<file path="config.mk">
export PLATFORM = asap7
export DESIGN_NAME = seg7_scan_ctrl_flat
export DESIGN_NICKNAME = d
export VERILOG_FILES = /design/src/rtl/seg7_scan_ctrl_if.sv /design/src/rtl/seg7_scan_ctrl.sv /design/src/flat_wrapper.sv
export SDC_FILE = /design/constraint.sdc
export NUM_CORES = 1
export LEC_CHECK = 0
export BUFFER_PORTS_ARGS = -buffer_cell BUFx2_ASAP7_75t_R
export CAP_MARGIN = 20
export CORE_ASPECT_RATIO = 0.5
export CORE_UTILIZATION = 64
export CORNER = TC
export DETAILED_ROUTE_END_ITERATION = 10
export PLACE_DENSITY = 0.85
export SETUP_SLACK_MARGIN = 5.0
export SYNTH_ARGS = -nofsm -noshare
export SYNTH_HDL_FRONTEND = slang
export SYNTH_SLANG_ARGS = --single-unit
</file>
<file path="constraint.sdc">
# times in ps, capacitances in fF
create_clock -name i_clk -period 580 [get_ports i_clk]
set_input_delay 29 -clock i_clk [delete_from_list [all_inputs] [get_ports i_clk]]
set_output_delay 29 -clock i_clk [all_outputs]
set_load 0.5 [all_outputs]
</file>
<file path="src/rtl/seg7_scan_ctrl_if.sv">
// Write port of the 7-segment scan controller.
//   wr_en   : 1-cycle write strobe, always accepted
//   wr_data : packed BCD digits, [3:0]=digit0 (LSD) .. [15:12]=digit3 (MSD)
//   dp      : decimal point per digit, bit n = digit n, sampled with wr_en
//   wr_ack  : 1-cycle pulse when a pending write is committed to the display
// master = value producer (counter/timer logic), slave = scan controller.
interface seg7_scan_ctrl_if;
  logic        wr_en;
  logic [15:0] wr_data;
  logic [3:0]  dp;
  logic        wr_ack;

  modport master (output wr_en, output wr_data, output dp, input wr_ack);
  modport slave  (input wr_en, input wr_data, input dp, output wr_ack);
endinterface

</file>
<file path="src/rtl/seg7_scan_ctrl.sv">
// Time-multiplexed scan scheduler for a 4-digit common-anode 7-segment display.
// A written BCD value is held pending and committed only at frame start, so
// all four digits of one frame always come from the same write. Each digit
// slot starts with a blanking gap (all digits off) to avoid ghosting.
// Ports:
//   i_clk   : system clock
//   i_rst_n : asynchronous active-low reset
//   wr_if   : write port (slave side), see seg7_scan_ctrl_if
//   i_lz_en : leading-zero suppression enable (level, sampled live)
//   o_seg   : segments {a,b,c,d,e,f,g,dp}, active-high, registered
//   o_dig   : digit enables, active-low, bit n = digit n, registered
module seg7_scan_ctrl #(
  parameter int unsigned TICK_CYCLES  = 27_000,
  parameter int unsigned BLANK_CYCLES = 270
) (
  input  logic               i_clk,
  input  logic               i_rst_n,
  seg7_scan_ctrl_if.slave    wr_if,
  input  logic               i_lz_en,
  output logic [7:0]         o_seg,
  output logic [3:0]         o_dig
);

  localparam int unsigned CW = (TICK_CYCLES > 1) ? $clog2(TICK_CYCLES) : 1;
  localparam logic [CW-1:0] CYC_LAST     = CW'(TICK_CYCLES - 1);
  localparam logic [CW-1:0] CYC_BLK_LAST = CW'(BLANK_CYCLES - 1);

  localparam logic [0:0] ST_BLANK = 1'b0;
  localparam logic [0:0] ST_SHOW  = 1'b1;

  logic [CW-1:0] cyc_q, cyc_d;
  logic [1:0]    slot_q, slot_d;
  logic [0:0]    state_q, state_d;
  logic [15:0]   disp_q, disp_d;
  logic [3:0]    disp_dp_q, disp_dp_d;
  logic [15:0]   pend_q, pend_d;
  logic [3:0]    pend_dp_q, pend_dp_d;
  logic          pend_vld_q, pend_vld_d;
  logic          ack_q, ack_d;
  logic [7:0]    seg_q, seg_d;
  logic [3:0]    dig_q, dig_d;

  logic          slot_end;
  logic          commit;
  logic [3:0]    digit;
  logic          suppress;

  function automatic logic [7:0] seg_decode(input logic [3:0] n);
    logic [7:0] s;
    case (n)
      4'd0:    s = 8'hFC;
      4'd1:    s = 8'h60;
      4'd2:    s = 8'hDA;
      4'd3:    s = 8'hF2;
      4'd4:    s = 8'h66;
      4'd5:    s = 8'hB6;
      4'd6:    s = 8'hBE;
      4'd7:    s = 8'hE0;
      4'd8:    s = 8'hFE;
      4'd9:    s = 8'hF6;
      default: s = 8'h02;  // non-BCD nibble shows '-'
    endcase
    return s;
  endfunction

  // Scan timing and frame-start commit.
  // state_q is SHOW exactly while cyc_q >= BLANK_CYCLES; it is loaded one
  // cycle early so it lines up with cyc_q.
  always_comb begin
    slot_end = (cyc_q == CYC_LAST);
    commit   = slot_end && (slot_q == 2'd3) && pend_vld_q;

    cyc_d  = slot_end ? '0 : cyc_q + 1'b1;
    slot_d = slot_end ? slot_q + 2'd1 : slot_q;

    state_d = state_q;
    if (slot_end)
      state_d = ST_BLANK;
    else if (cyc_q == CYC_BLK_LAST)
      state_d = ST_SHOW;

    // Commit takes the value pending before this edge; a write landing on
    // the same cycle stays pending for the next frame.
    disp_d    = commit ? pend_q    : disp_q;
    disp_dp_d = commit ? pend_dp_q : disp_dp_q;
    ack_d     = commit;

    pend_d     = wr_if.wr_en ? wr_if.wr_data : pend_q;
    pend_dp_d  = wr_if.wr_en ? wr_if.dp      : pend_dp_q;
    pend_vld_d = wr_if.wr_en ? 1'b1 : (commit ? 1'b0 : pend_vld_q);
  end

  // Output decode for the current slot, registered below.
  always_comb begin
    digit = disp_q[{slot_q, 2'b00} +: 4];

    // A digit is a leading zero when it and every higher digit are zero.
    case (slot_q)
      2'd3:    suppress = (disp_q[15:12] == 4'd0);
      2'd2:    suppress = (disp_q[15:8]  == 8'd0);
      2'd1:    suppress = (disp_q[15:4]  == 12'd0);
      default: suppress = 1'b0;
    endcase
    suppress = suppress && i_lz_en;

    seg_d = '0;
    dig_d = '1;
    if ((state_q == ST_SHOW) && !suppress) begin
      dig_d = ~(4'b0001 << slot_q);
      seg_d = seg_decode(digit) | {7'b0, disp_dp_q[slot_q]};
    end
  end

  always_ff @(posedge i_clk or negedge i_rst_n) begin
    if (!i_rst_n) begin
      cyc_q      <= '0;
      slot_q     <= '0;
      state_q    <= ST_BLANK;
      disp_q     <= '0;
      disp_dp_q  <= '0;
      pend_q     <= '0;
      pend_dp_q  <= '0;
      pend_vld_q <= 1'b0;
      ack_q      <= 1'b0;
      seg_q      <= '0;
      dig_q      <= '1;
    end else begin
      cyc_q      <= cyc_d;
      slot_q     <= slot_d;
      state_q    <= state_d;
      disp_q     <= disp_d;
      disp_dp_q  <= disp_dp_d;
      pend_q     <= pend_d;
      pend_dp_q  <= pend_dp_d;
      pend_vld_q <= pend_vld_d;
      ack_q      <= ack_d;
      seg_q      <= seg_d;
      dig_q      <= dig_d;
    end
  end

  assign o_seg        = seg_q;
  assign o_dig        = dig_q;
  assign wr_if.wr_ack = ack_q;

endmodule

</file>
<file path="src/flat_wrapper.sv">
// flat-port wrapper written by rule: the top's interface ports become plain ports
module seg7_scan_ctrl_flat 
#(
  parameter int unsigned TICK_CYCLES  = 27_000,
  parameter int unsigned BLANK_CYCLES = 270
)
  (i_clk, i_rst_n, i_lz_en, o_seg, o_dig, wr_if_wr_en, wr_if_wr_data, wr_if_dp, wr_if_wr_ack);
  seg7_scan_ctrl_if wr_if_i ();
  input  logic i_clk;
  input  logic i_rst_n;
  input  logic i_lz_en;
  output logic [7:0] o_seg;
  output logic [3:0] o_dig;
  input wire logic [$bits(wr_if_i.wr_en)-1:0] wr_if_wr_en;
  input wire logic [$bits(wr_if_i.wr_data)-1:0] wr_if_wr_data;
  input wire logic [$bits(wr_if_i.dp)-1:0] wr_if_dp;
  output wire logic [$bits(wr_if_i.wr_ack)-1:0] wr_if_wr_ack;
  assign wr_if_i.wr_en = wr_if_wr_en;
  assign wr_if_i.wr_data = wr_if_wr_data;
  assign wr_if_i.dp = wr_if_dp;
  assign wr_if_wr_ack = wr_if_i.wr_ack;
  seg7_scan_ctrl #(.TICK_CYCLES(TICK_CYCLES), .BLANK_CYCLES(BLANK_CYCLES)) u_core (.i_clk(i_clk), .i_rst_n(i_rst_n), .wr_if(wr_if_i), .i_lz_en(i_lz_en), .o_seg(o_seg), .o_dig(o_dig));
endmodule
</file>
**Word level (Yosys, flattened, before mapping)**

Memories as Yosys holds them, arrays and structs flattened.
Cells that the tools add are included.

- ROM bits: 112
- Memories: 1
- Register bits: 72
- Logic and storage cells: 45

Memories:

| name | words | bits a word | rd ports | clocked after Yosys merged registers in | wr ports | RTL line | RTL |
|---|---|---|---|---|---|---|---|
| (no name shown) | 16 | 7 | 1 | 0 | 0 | seg7_scan_ctrl.sv:50 | `case (n)` |

- Equality and inequality tests: 5
- Reduce and logical (&&, ||, !) cells: 10
- Mux-type cells: 11
- Shift operators: 2
- Order comparisons: 1
- Add/subtract/negate cells: 2
- Bitwise gates (word level): 2

Operator list:

| cell | number |
|---|---|
| 2-to-1 mux 8 bit | 2 |
| variable part select 16 x 5 -> 4 bit | 1 |
| adder 15 x 1 -> 15 bit, second input constant | 1 |
| equality test 15 bit, second input constant | 1 |
| equality test 15 x 9 -> 1 bit, second input constant | 1 |
| 2-to-1 mux 15 bit | 1 |
| zero test 12 bit | 1 |
| zero test 8 bit | 1 |
| OR 8 x 1 -> 8 bit | 1 |
| 2-to-1 mux 1 bit | 5 |
| equality test 2 bit, second input constant | 2 |
| logical AND 1 bit | 4 |
| zero test 4 bit | 1 |
| 2-to-1 mux 4 bit | 1 |
| NOT 4 bit | 1 |
| nonzero test 2 bit | 2 |
| left shift 1 x 2 -> 4 bit, first input constant | 1 |
| < comparator 2 x 3 -> 1 bit, second input constant | 1 |
| one-hot mux 1 bit (3 select lines) | 1 |
| adder 2 x 1 -> 2 bit, second input constant | 1 |
| binary-select mux 1 bit (select 2 bit) | 1 |
| equality test 2 x 1 -> 1 bit, second input constant | 1 |
| zero test 1 bit | 1 |

**Longest topological paths before layout**

Gate-level depths: netlist of run 1.

- Word-level depth: 8
- Depth in mapped cells: 7

**Worst setup path after synthesis of run 1**

Ideal clock, no wire load.

- Path type: flip-flop to flip-flop
- From: register u_core.cyc_q[0]
- To: register u_core.cyc_q[13]
- Setup time: 18.8 ps
- Stages on the path, launching flop included: 6
- Arrival time: 273.3 ps
- Path slack: 287.9 ps
- Path buffers: 0
- Cell sequence: DFFASRHQNx1 OR4x2 OR3x1 OR3x1 XOR2x2 AND2x2

- Longest elaborated chain between the ends: 2
- Elaborated cells between the ends (all ways): 3
- Classes of those cells: 1 x add/sub; 1 x eq/ne; 1 x mux

Ends and longest elaborated chain:

| what | RTL line | RTL |
|---|---|---|
| start, declared | seg7_scan_ctrl.sv:31 | `logic [CW-1:0] cyc_q, cyc_d;` |
| start signal, assigned | seg7_scan_ctrl.sv:128 | `cyc_q <= cyc_d;` |
| adder 15 x 1 -> 15 bit or equality test 15 bit (tied branches) | seg7_scan_ctrl.sv:73, seg7_scan_ctrl.sv:70 |  |
| 2-to-1 mux 15 bit * | seg7_scan_ctrl.sv:73 | `cyc_d = slot_end ? '0 : cyc_q + 1'b1;` |
| named net u_core.cyc_d[13] | seg7_scan_ctrl.sv:31 |  |

The timed path passes the listed nets; every way through them passes the cells marked *.
A chain may end at the register's enable or synchronous reset.

**Worst setup path in the final report of run 1**

- From: register u_core.slot_q[0]
- To: register u_core.seg_q[4] (netlist: u_core.o_seg[4])

- Longest elaborated chain between the ends: 6
- Elaborated cells between the ends (all ways): 12
- Classes of those cells: 3 x eq/ne; 1 x shift; 3 x mux; 1 x bitwise; 3 x reduce/logical; 1 x memory

Ends and longest elaborated chain:

| what | RTL line | RTL |
|---|---|---|
| start, declared | seg7_scan_ctrl.sv:32 | `logic [1:0] slot_q, slot_d;` |
| start signal, assigned | seg7_scan_ctrl.sv:129 | `slot_q <= slot_d;` |
| branches (longest 5 deep; another with memory read (16 x 7 bit)) | n/a |  |
| 2-to-1 mux 8 bit * | seg7_scan_ctrl.sv:108 | `if ((state_q == ST_SHOW) && !suppress) begin` |
| named net u_core.seg_d[4] | seg7_scan_ctrl.sv:40 | `logic [7:0] seg_q, seg_d;` |
| end signal, assigned | seg7_scan_ctrl.sv:137 | `seg_q <= seg_d;` |
| end, declared | seg7_scan_ctrl.sv:40 |  |

Mark *: on every way through the listed nets, which the timed path passes. The select of a mux whose other input is x is not followed.

==> run metrics, run 1 <==
RSZ-0062 raised after global routing false; io pins 37; fillers 355; # DRC 0; Rows 23; GR Util M2 20.3%; Reg clk slew, reported paths 23 ps; M4 Usage GRT 4.01%; mean post-synth cell area 0.160 µm²; post-synth cell types 29; Tcrit/Tclk final 67.2%; top cells by area, synth DFFASRHQNx1 (53%), AOI21x1 (5.2%), AND2x2 (4.8%); post-layout util 78.9%; Hold Vio Cnt, Final 0; design area 61.6 µm²; crit-path max cell delay 127 ps; vias per cell 6.56; Hold WC Path Type in -> async; Worst VDD drop 1.69 mV; CP dominant cell by count OA211x2; status finished, final reports clean; non-filler instance count after layout 514; via count 3372; R2R Setup Slk 190 ps; cells after synthesis 320; Detailed Routing Iterations Pass 1 4; NumNets Final 487; M3 GRT Util 18.1%; Post-Syn Area 51.1 µm²; min cycle time layout 390 ps; Worst path top cell family by delay compound AO/OA/AOI/OAI gates; worst-path cell chain INVx1 -> AO211x2 -> NAND2x1 -> OA211x2 -> OA211x2; leakage power 45.6 nW; Startpoint Class flip-flop; critical path buffer and inverter count 1; critical path depth 5; final setup vio count 0; largest area contributor in the synthesized netlist DFFASRHQNx1; sequential-to-total area share from yosys stat 53.4%; DR WL/cell 1.65 µm; setup TNS 0 ps; HPWL after detailed placement 604 µm; die height 8.32 µm; Top Usage Layer GRT M2; root buffer cell BUFx4; die area 122 µm²; max-slew violation count 0; R2R cell count 5; cell with the most instances after synthesis DFFASRHQNx1; PD cells 3760 mW/mm²; starting density of the core 65.5%; Rel. slew slack 43.4%; final wirelength 848 µm; Routed Antenna Nets 0; fraction of registers with async set/reset 100%; Slowest cell on crit path DFFASRHQNx1; Placed Instances 458; CTS tree built; Max Buffers Root-to-Sink 2; clock sinks 72; # diodes 0; Req. time, crit path 640 ps; Commonest cells post-synth DFFASRHQNx1 (72), AND2x2 (28), NOR2x1 (28), AO21x1 (26), INVx1 (26); TritonCTS Buffers 9; Clock Latency Late Sink 63 ps; DIE WIDTH 14.6 µm; Synth Register Bits 72; post-synth top area share 53.4%; post-CTS setup buffers 0; reg-to-reg startpoint u_core.slot_q[0]; Achievable Freq 2560 MHz; Worst Setup EP u_core.o_seg[4]; Tot GR Track Use 9.19%; start point of the critical path u_core.slot_q[0]; Crit Path Class reg -> reg; core area 78.1 µm²; Worst-Margin Slew 181 ps; gpl congestion 0.566; DR iter-0 viols 94; Placed Area 56.8 µm²; Max-cap violations 0; layout cell share with drive strength beyond 1 34.0%; number of synthesis warnings 1; I/O Buffers 36; Worst setup EP type flip-flop; clock skew 4.21 ps; worst reg2reg endpoint u_core.o_seg[4]; grt total ovfl 0; largest net degree at the start of global routing 42; vias in the first global route 3121; Critical Path AT 450 ps; H-tree levels 3; Top FF cell, synth DFFASRHQNx1; worst-path maximum fanout 22; global-route wire length before repair 1420 µm; Synth-to-Final Area Change 20.5%
## report_power, final
group          total [mW]  leakage [nW]  switching [mW]  internal [mW]
sequential          0.101          11.3         0.00359         0.0979
combinational      0.0208          31.8          0.0115        0.00929
clock               0.109          2.49          0.0518         0.0573
## area by class of cell
class,count,area (µm²),share of cell area [%]
Timing Repair Buffer,77,5.63,9.13
Clock buffer,13,1.71,2.77
Sequential cell,72,27.3,44.3
Inverter,28,1.25,2.04
Tap cell,46,1.34,2.18
Tie cell,72,3.15,5.11
Clock inverter,3,0.233,0.379
Multi-Input combinational cell,203,21.0,34.1
## through the flow
step                      hold slack (ps)  power (mW)  setup slack (ps)
after floorplan                      2.33       0.114               288
after global placement               52.5       0.120               204
after detailed placement             52.8       0.120               193
after CTS                          0.0631       0.231               193
after global routing                0.951       0.238               176
final                                4.25       0.231               190
## worst min-delay path by stage
stage / startpoint / endpoint / slack, ps
finish: i_rst_n / u_core.cyc_q[11] / 4
global route: wr_if_wr_data[14] / u_core.pend_q[14] / 1
floorplan: i_rst_n / u_core.o_dig[0] / 2
detailed placement: wr_if_wr_data[6] / u_core.pend_q[6] / 53
CTS: wr_if_wr_data[15] / u_core.pend_q[15] / 0.06
global placement: wr_if_dp[1] / u_core.pend_dp_q[1] / 52
## worst register-to-register path: cells and delay by family (launching register included)
kind,cells,stage delay [ps]
simple gates,1,28
flops,1,127
buf+inv,1,98
compound gates,3,134
## per-layer routing
| layer | vias to the layer above | routed length (µm) |
|---|---|---|
| M7 | - | 0 |
| M6 | 0 | 0 |
| M5 | 0 | 25 |
| M4 | 33 | 84 |
| M3 | 194 | 423 |
| M2 | 1855 | 315 |
| M1 | 1290 | - |
## logic make-up (layout without fill, tap and decap cells)
group | count (synthesis) | after routing | share of synthesized area [%]
buf+inv | 44 | 121 | 5.47
flops | 72 | 72 | 53.4
other cells | 1 | 72 | 0.0855
simple gates | 113 | 113 | 19.9
compound gates | 84 | 84 | 19.3
xor+xnor | 6 | 6 | 1.88
## sequential cells by signal (all words and copies together) (netlist names)
register             cells
u_core.disp_q           16
u_core.wr_if.wr_ack      1
u_core.disp_dp_q         4
u_core.o_dig             4
u_core.pend_q           16
u_core.pend_vld_q        1
u_core.state_q           1
u_core.pend_dp_q         4
u_core.o_seg             8
u_core.slot_q            2
u_core.cyc_q            15
## cells in the final DEF (no fill, tap or decap)
master,count
AND2x2,28
AND3x1,8
AND4x1,4
AND5x1,2
AO211x2,5
AO21x1,26
AOI211x1,5
AOI21x1,23
BUFx10,3
BUFx2,76
BUFx3,1
BUFx4,9
BUFx8,1
DFFASRHQNx1,72
INVx1,26
INVx2,2
INVx3,2
INVx4,1
NAND2x1,14
NOR2x1,28
NOR3x1,1
OA211x2,10
OA21x2,8
OAI21x1,5
OAI22x1,2
OR2x2,6
OR3x1,15
OR4x1,6
OR4x2,1
TIEHIx1,72
XNOR2x2,2
XOR2x2,4
## timing repair
item,in CTS,in global routing
hold buffers,35,5
hold endpoints to repair,55,5
gates resized for setup,0,0
endpoints found under the setup margin,0,0
(Power assumes the default switching activity.)
==> run 2, diff against run 1 <==
Settings changed: CORE_UTILIZATION 64 to 54, PLACE_DENSITY 0.85 to 0.76.
Clock period 580 ps to 340 ps, I/O delays scaled along.
==> run 2 against run 1 <==
Compared with the run above: sequential cell count unchanged; hold slack worse by 0.84 ps; sequential share of layout area shrank 0.92 points; final area rose by 2.1%.
==> run metrics, run 2 (synthesis results as in run 1) <==
die height 8.88 µm (+6.7%); DIE WIDTH 15.8 µm (+7.7%); HPWL after detailed placement 629 µm (+4.1%); CP dominant cell by count OA211x2; Worst path top cell family by delay flip-flops; min cycle time layout 309 ps (-80.9 ps); Reg clk slew, reported paths 24 ps (about the same); Detailed Routing Iterations Pass 1 2 (-2); Slowest cell on crit path DFFASRHQNx1; NumNets Final 503 (+3.3%); clock sinks 72 (unchanged); layout cell share with drive strength beyond 1 36.2% (+2.2 points); clock skew 4.11 ps (-0.101 ps); Placed Area 58.0 µm² (+2.1%); io pins 37 (unchanged); worst-path maximum fanout 9 (-59%); DR WL/cell 1.63 µm (-1.4%); vias in the first global route 3182 (+2.0%); CTS tree built; final setup vio count 0 (unchanged); design area 62.9 µm² (+2.1%); Hold WC Path Type in -> reg; DR iter-0 viols 98 (+4.3%); H-tree levels 3 (unchanged); starting density of the core 55.2% (-10 points); root buffer cell BUFx4; Top Layer Used M5; I/O Buffers 36 (unchanged); Tot GR Track Use 8.15% (-1.0 points); DR WL M4 85 µm (+1.2%); # DRC 0 (unchanged); commonest cells after routing, fill and taps aside BUFx2 (82), DFFASRHQNx1 (72), TIEHIx1 (72), AND2x2 (28), NOR2x1 (28); Req. time, crit path 397 ps (-243 ps); M2 WL 331 µm (+5.1%); leakage power 48.0 nW (+5.4%); gpl congestion 0.604 (+6.6%); Achievable Freq 3240 MHz (+26%); Hold Vio Cnt, Final 0 (unchanged); Worst-Margin Slew 179 ps (-2.04 ps); Synth-to-Final Area Change 23.0%; die area 140 µm² (+15%); RSZ-0062 raised after global routing false; Tcrit/Tclk final 90.9% (+24 points); TritonCTS Buffers 9 (unchanged); status finished, final reports clean; # diodes 0 (unchanged); Worst VDD drop 1.73 mV (+2.1%); largest net degree at the start of global routing 43 (+2.4%); via count 3408 (+1.1%); Critical Path AT 366 ps (-84 ps); Max Buffers Root-to-Sink 2 (unchanged); Crit Path Class reg -> reg; Worst setup EP type flip-flop; core area 92.6 µm² (+18%); setup TNS 0 ps (unchanged); crit-path max cell delay 94 ps (-33 ps); registers with the most flip-flops u_core.disp_q (16), u_core.pend_q (16), u_core.cyc_q (15); PD cells 5980 mW/mm² (+59%); grt total ovfl 0 (unchanged); worst-path cell chain INVx2 -> OA211x2 -> OR4x1 -> AND3x1 -> OA211x2; most common cell after layout, fill and taps aside BUFx2; global-route wire length before repair 1460 µm (+2.3%); critical path buffer and inverter count 1 (unchanged); final wirelength 869 µm (+2.5%); fillers 487 (+37%); Rel. slew slack 44.1% (+0.64 points); vias per cell 6.38 (-2.7%); Rows 25 (+8.7%); Startpoint Class flip-flop; Clock Latency Late Sink 63 ps (about the same); M3 WL 425 µm (+0.47%); max-slew violation count 0 (unchanged); Max-cap violations 0 (unchanged); Routed Antenna Nets 0 (unchanged)
## run 2: repair_timing
| item | 4_1_cts | 5_1_grt |
|---|---|---|
| hold buffers | 45 | 0 |
| resized for setup | 0 | 0 |
| endpoints found under the hold margin | 46 | 0 |
| setup buffers | 0 | 0 |
## run 2: final timing paths
| check | from | end | slack [ps] | depth (start not counted) |
|---|---|---|---|---|
| setup / recovery | u_core.slot_q[1] | u_core.o_seg[4] | 31 | 5 |
| hold / removal | wr_if_wr_data[1] | u_core.pend_q[1] | 3 | 4 |
| setup reg to reg | u_core.slot_q[1] | u_core.o_seg[4] | 31 | 5 |
| hold reg to reg | u_core.pend_dp_q[2] | u_core.disp_dp_q[2] | 57 | 1 |
| max in group asynchronous | i_rst_n | u_core.disp_q[11] | 265 | 5 |
| min in group asynchronous | i_rst_n | u_core.o_seg[7] | 22 | 5 |
## run 2: worst reg2reg max path, stage by stage (launching register included)
cell         delay [ps]
DFFASRHQNx1          94
INVx2                33
OA211x2              62
OR4x1                58
AND3x1               26
OA211x2              31
## run 2: per-layer routing
metal / vias up / global-route usage (%)
M7: - / 0
M3: 185 / 15.7
M5: 0 / 2.70
M4: 33 / 3.11
M6: 0 / 0
M2: 1868 / 18.5
M1: 1322 / -
## run 2: area by class of cell
| cell class | count | area [µm²] | area share (%) |
|---|---|---|---|
| Inverter | 28 | 1.25 | 1.99 |
| Timing Repair Buffer | 93 | 7.07 | 11.2 |
| Tie cell | 72 | 3.15 | 5.00 |
| Multi-Input combinational cell | 203 | 21.0 | 33.4 |
| Sequential cell | 72 | 27.3 | 43.4 |
| Tap cell | 50 | 1.46 | 2.32 |
| Clock buffer | 12 | 1.37 | 2.18 |
| Clock inverter | 4 | 0.321 | 0.510 |
## run 2: stage by stage
stage	hold WS, ps	setup slack [ps]	util [%]	std cells	total power [mW]
3_3_place_gp	40.6	40.8	62.6	473	0.205
6_report	3.41	30.9	68.0	534	0.376
4_1_cts	2.54	32.8	68.0	534	0.378
2_1_floorplan	-9.67	47.9	-	391	0.195
5_1_grt	0.0723	24.6	68.0	534	0.388
3_5_place_dp	40.7	35.4	62.6	473	0.206
## run 2: report_power, final
group	total (mW)	switching, mW	leakage [nW]	internal [mW]
clock	0.167	0.0890	2.05	0.0775
sequential	0.173	0.00627	11.3	0.167
combinational	0.0364	0.0196	34.7	0.0168
==> run 3, diff against run 2 <==
Settings changed: CORE_UTILIZATION 54 to 64, PLACE_DENSITY 0.76 to 0.85.
Clock period 340 ps to 385 ps, I/O delays scaled along.
==> run 3 against run 2 <==
Compared with the run above: setup slack better by 13 ps; global-route usage is 1.3 points higher; via count increased by 1.3%; sequential share of layout area increased by 0.41 points.
==> run metrics, run 3 (synthesis results as in run 1) <==
gpl congestion 0.564 (-6.6%); NumNets Final 494 (-1.8%); Setup WS pre-CTS 53.0 ps (+17.6 ps); Reg clk slew, reported paths 22 ps (-2 ps); TritonCTS Buffers 9 (unchanged); max-slew violation count 0 (unchanged); Routed Antenna Nets 0 (unchanged); Synth-to-Final Area Change 21.9%; # diodes 0 (unchanged); Achievable Freq 2930 MHz (-9.3%); largest net degree at the start of global routing 42 (-2.3%); most common cell after layout, fill and taps aside BUFx2; Worst setup EP type flip-flop; vias per cell 6.63 (+3.9%); Seq. cell area 27.3 µm² (unchanged); Worst-Margin Slew 179 ps (-0.405 ps); Rows 23 (-8.0%); multi-input logic area 21.0 µm² (unchanged); worst-path maximum fanout 12 (+3); global-route wire length before repair 1460 µm (+0.21%); commonest cells after routing, fill and taps aside BUFx2 (82), DFFASRHQNx1 (72), TIEHIx1 (72), AND2x2 (28), NOR2x1 (28); die height 8.32 µm (-6.3%); via count 3454 (+1.3%); Min Hold Slack 7.05 ps (+3.64 ps); cells resized by post-CTS repair 0 (unchanged); reg-to-reg startpoint u_core.slot_q[0]; Startpoint Class flip-flop; root buffer cell BUFx4; RSZ-0062 raised after global routing false; final setup vio count 0 (unchanged); post-CTS setup buffers 0 (unchanged); starting density of the core 65.5% (+10 points); Setup WS post-layout 44.2 ps (+13.3 ps); Critical Path AT 397 ps (+30 ps); Max Buffers Root-to-Sink 2 (unchanged); PD cells 5710 mW/mm² (-4.5%); clock sinks 72 (unchanged); DR WL/cell 1.68 µm (+3.0%); leakage power 46.9 nW (-2.4%); Worst VDD drop 3.27 mV (+89%); layout cell share with drive strength beyond 1 34.9% (-1.2 points); H-tree levels 3 (unchanged); DR iter-0 viols 116 (+18%); Tot GR Track Use 9.43% (+1.3 points); status finished, final reports clean; post-layout util 79.8% (+12 points); CTS tree built; Detailed Routing Iterations Pass 1 4 (+2); min cycle time layout 341 ps (+31.7 ps); # DRC 0 (unchanged); I/O Buffers 36 (unchanged); Req. time, crit path 441 ps (+44 ps); Hold Vio Cnt, Final 0 (unchanged); io pins 37 (unchanged); setup TNS 0 ps (unchanged); vias in the first global route 3153 (-0.91%); die area 122 µm² (-13%); grt total ovfl 0 (unchanged); core area 78.1 µm² (-16%); Max-cap violations 0 (unchanged); final wirelength 873 µm (+0.46%); Clock Latency Late Sink 63 ps (about the same); HPWL after detailed placement 613 µm (-2.5%); Hold WC Path Type in -> reg; fillers 350 (-28%); registers with the most flip-flops u_core.disp_q (16), u_core.pend_q (16), u_core.cyc_q (15); start point of the critical path u_core.slot_q[0]; hold path startpoint wr_if_wr_data[0]; DIE WIDTH 14.6 µm (-7.1%); clock skew 4.30 ps (+0.188 ps); Rel. slew slack 44.2% (+0.13 points); Tcrit/Tclk final 88.5% (-2.4 points); Crit Path Class reg -> reg
==> run 3: critical path: stages (launching register included) <==
cell and delay, ps:
DFFASRHQNx1 97, INVx1 76, AO211x2 57, NAND2x1 28
OA211x2 41, OA211x2 32
==> run 3: final cells by class <==
type | count | share of cell area (%)
sequential | 72 | 43.8
multi-input combinational | 203 | 33.7
timing repair buffer | 84 | 10.0
tie | 72 | 5.05
clock buffer | 16 | 3.30
tap | 46 | 2.15
inverter | 28 | 2.01
==> run 3: what timing repair did <==
item	4_1_cts	5_1_grt
endpoints found under the hold margin	51	0
hold buffers	44	0
setup endpoints to repair	0	0
==> run 3: metrics by stage <==
step	cells	cell area (µm²)	total power [mW]
after floorplan	391	54.3	0.172
after global placement	461	57.1	0.181
after detailed placement	461	57.1	0.181
after CTS	521	62.3	0.357
after global routing	521	62.3	0.366
final	521	62.3	0.356
==> run 3: per-layer routing <==
layer	wire (µm)	track usage [%]
M2	306	20.8
M3	451	19.0
M4	88	3.97
M5	26	2.64
M6	0	0
M7	0	0
==> run 3: path summary, 6_finish.rpt <==
check / end / slack, ps / depth (start not counted)
worst max-delay path: u_core.o_seg[4] / 44 / 5
worst min-delay path: u_core.pend_q[0] / 7 / 4
worst max register to register: u_core.o_seg[4] / 44 / 5
worst min register to register: u_core.disp_dp_q[0] / 56 / 1
max in group asynchronous: u_core.disp_q[8] / 268 / 5
min in group asynchronous: u_core.disp_dp_q[1] / 11 / 4
==> run 3: power breakdown <==
group / leakage [nW] / internal (mW) / switching [mW] / total [mW]
Clock: 2.68 / 0.0988 / 0.0719 / 0.171
Combinational: 32.9 / 0.0145 / 0.0174 / 0.0320
Sequential: 11.3 / 0.148 / 0.00558 / 0.153
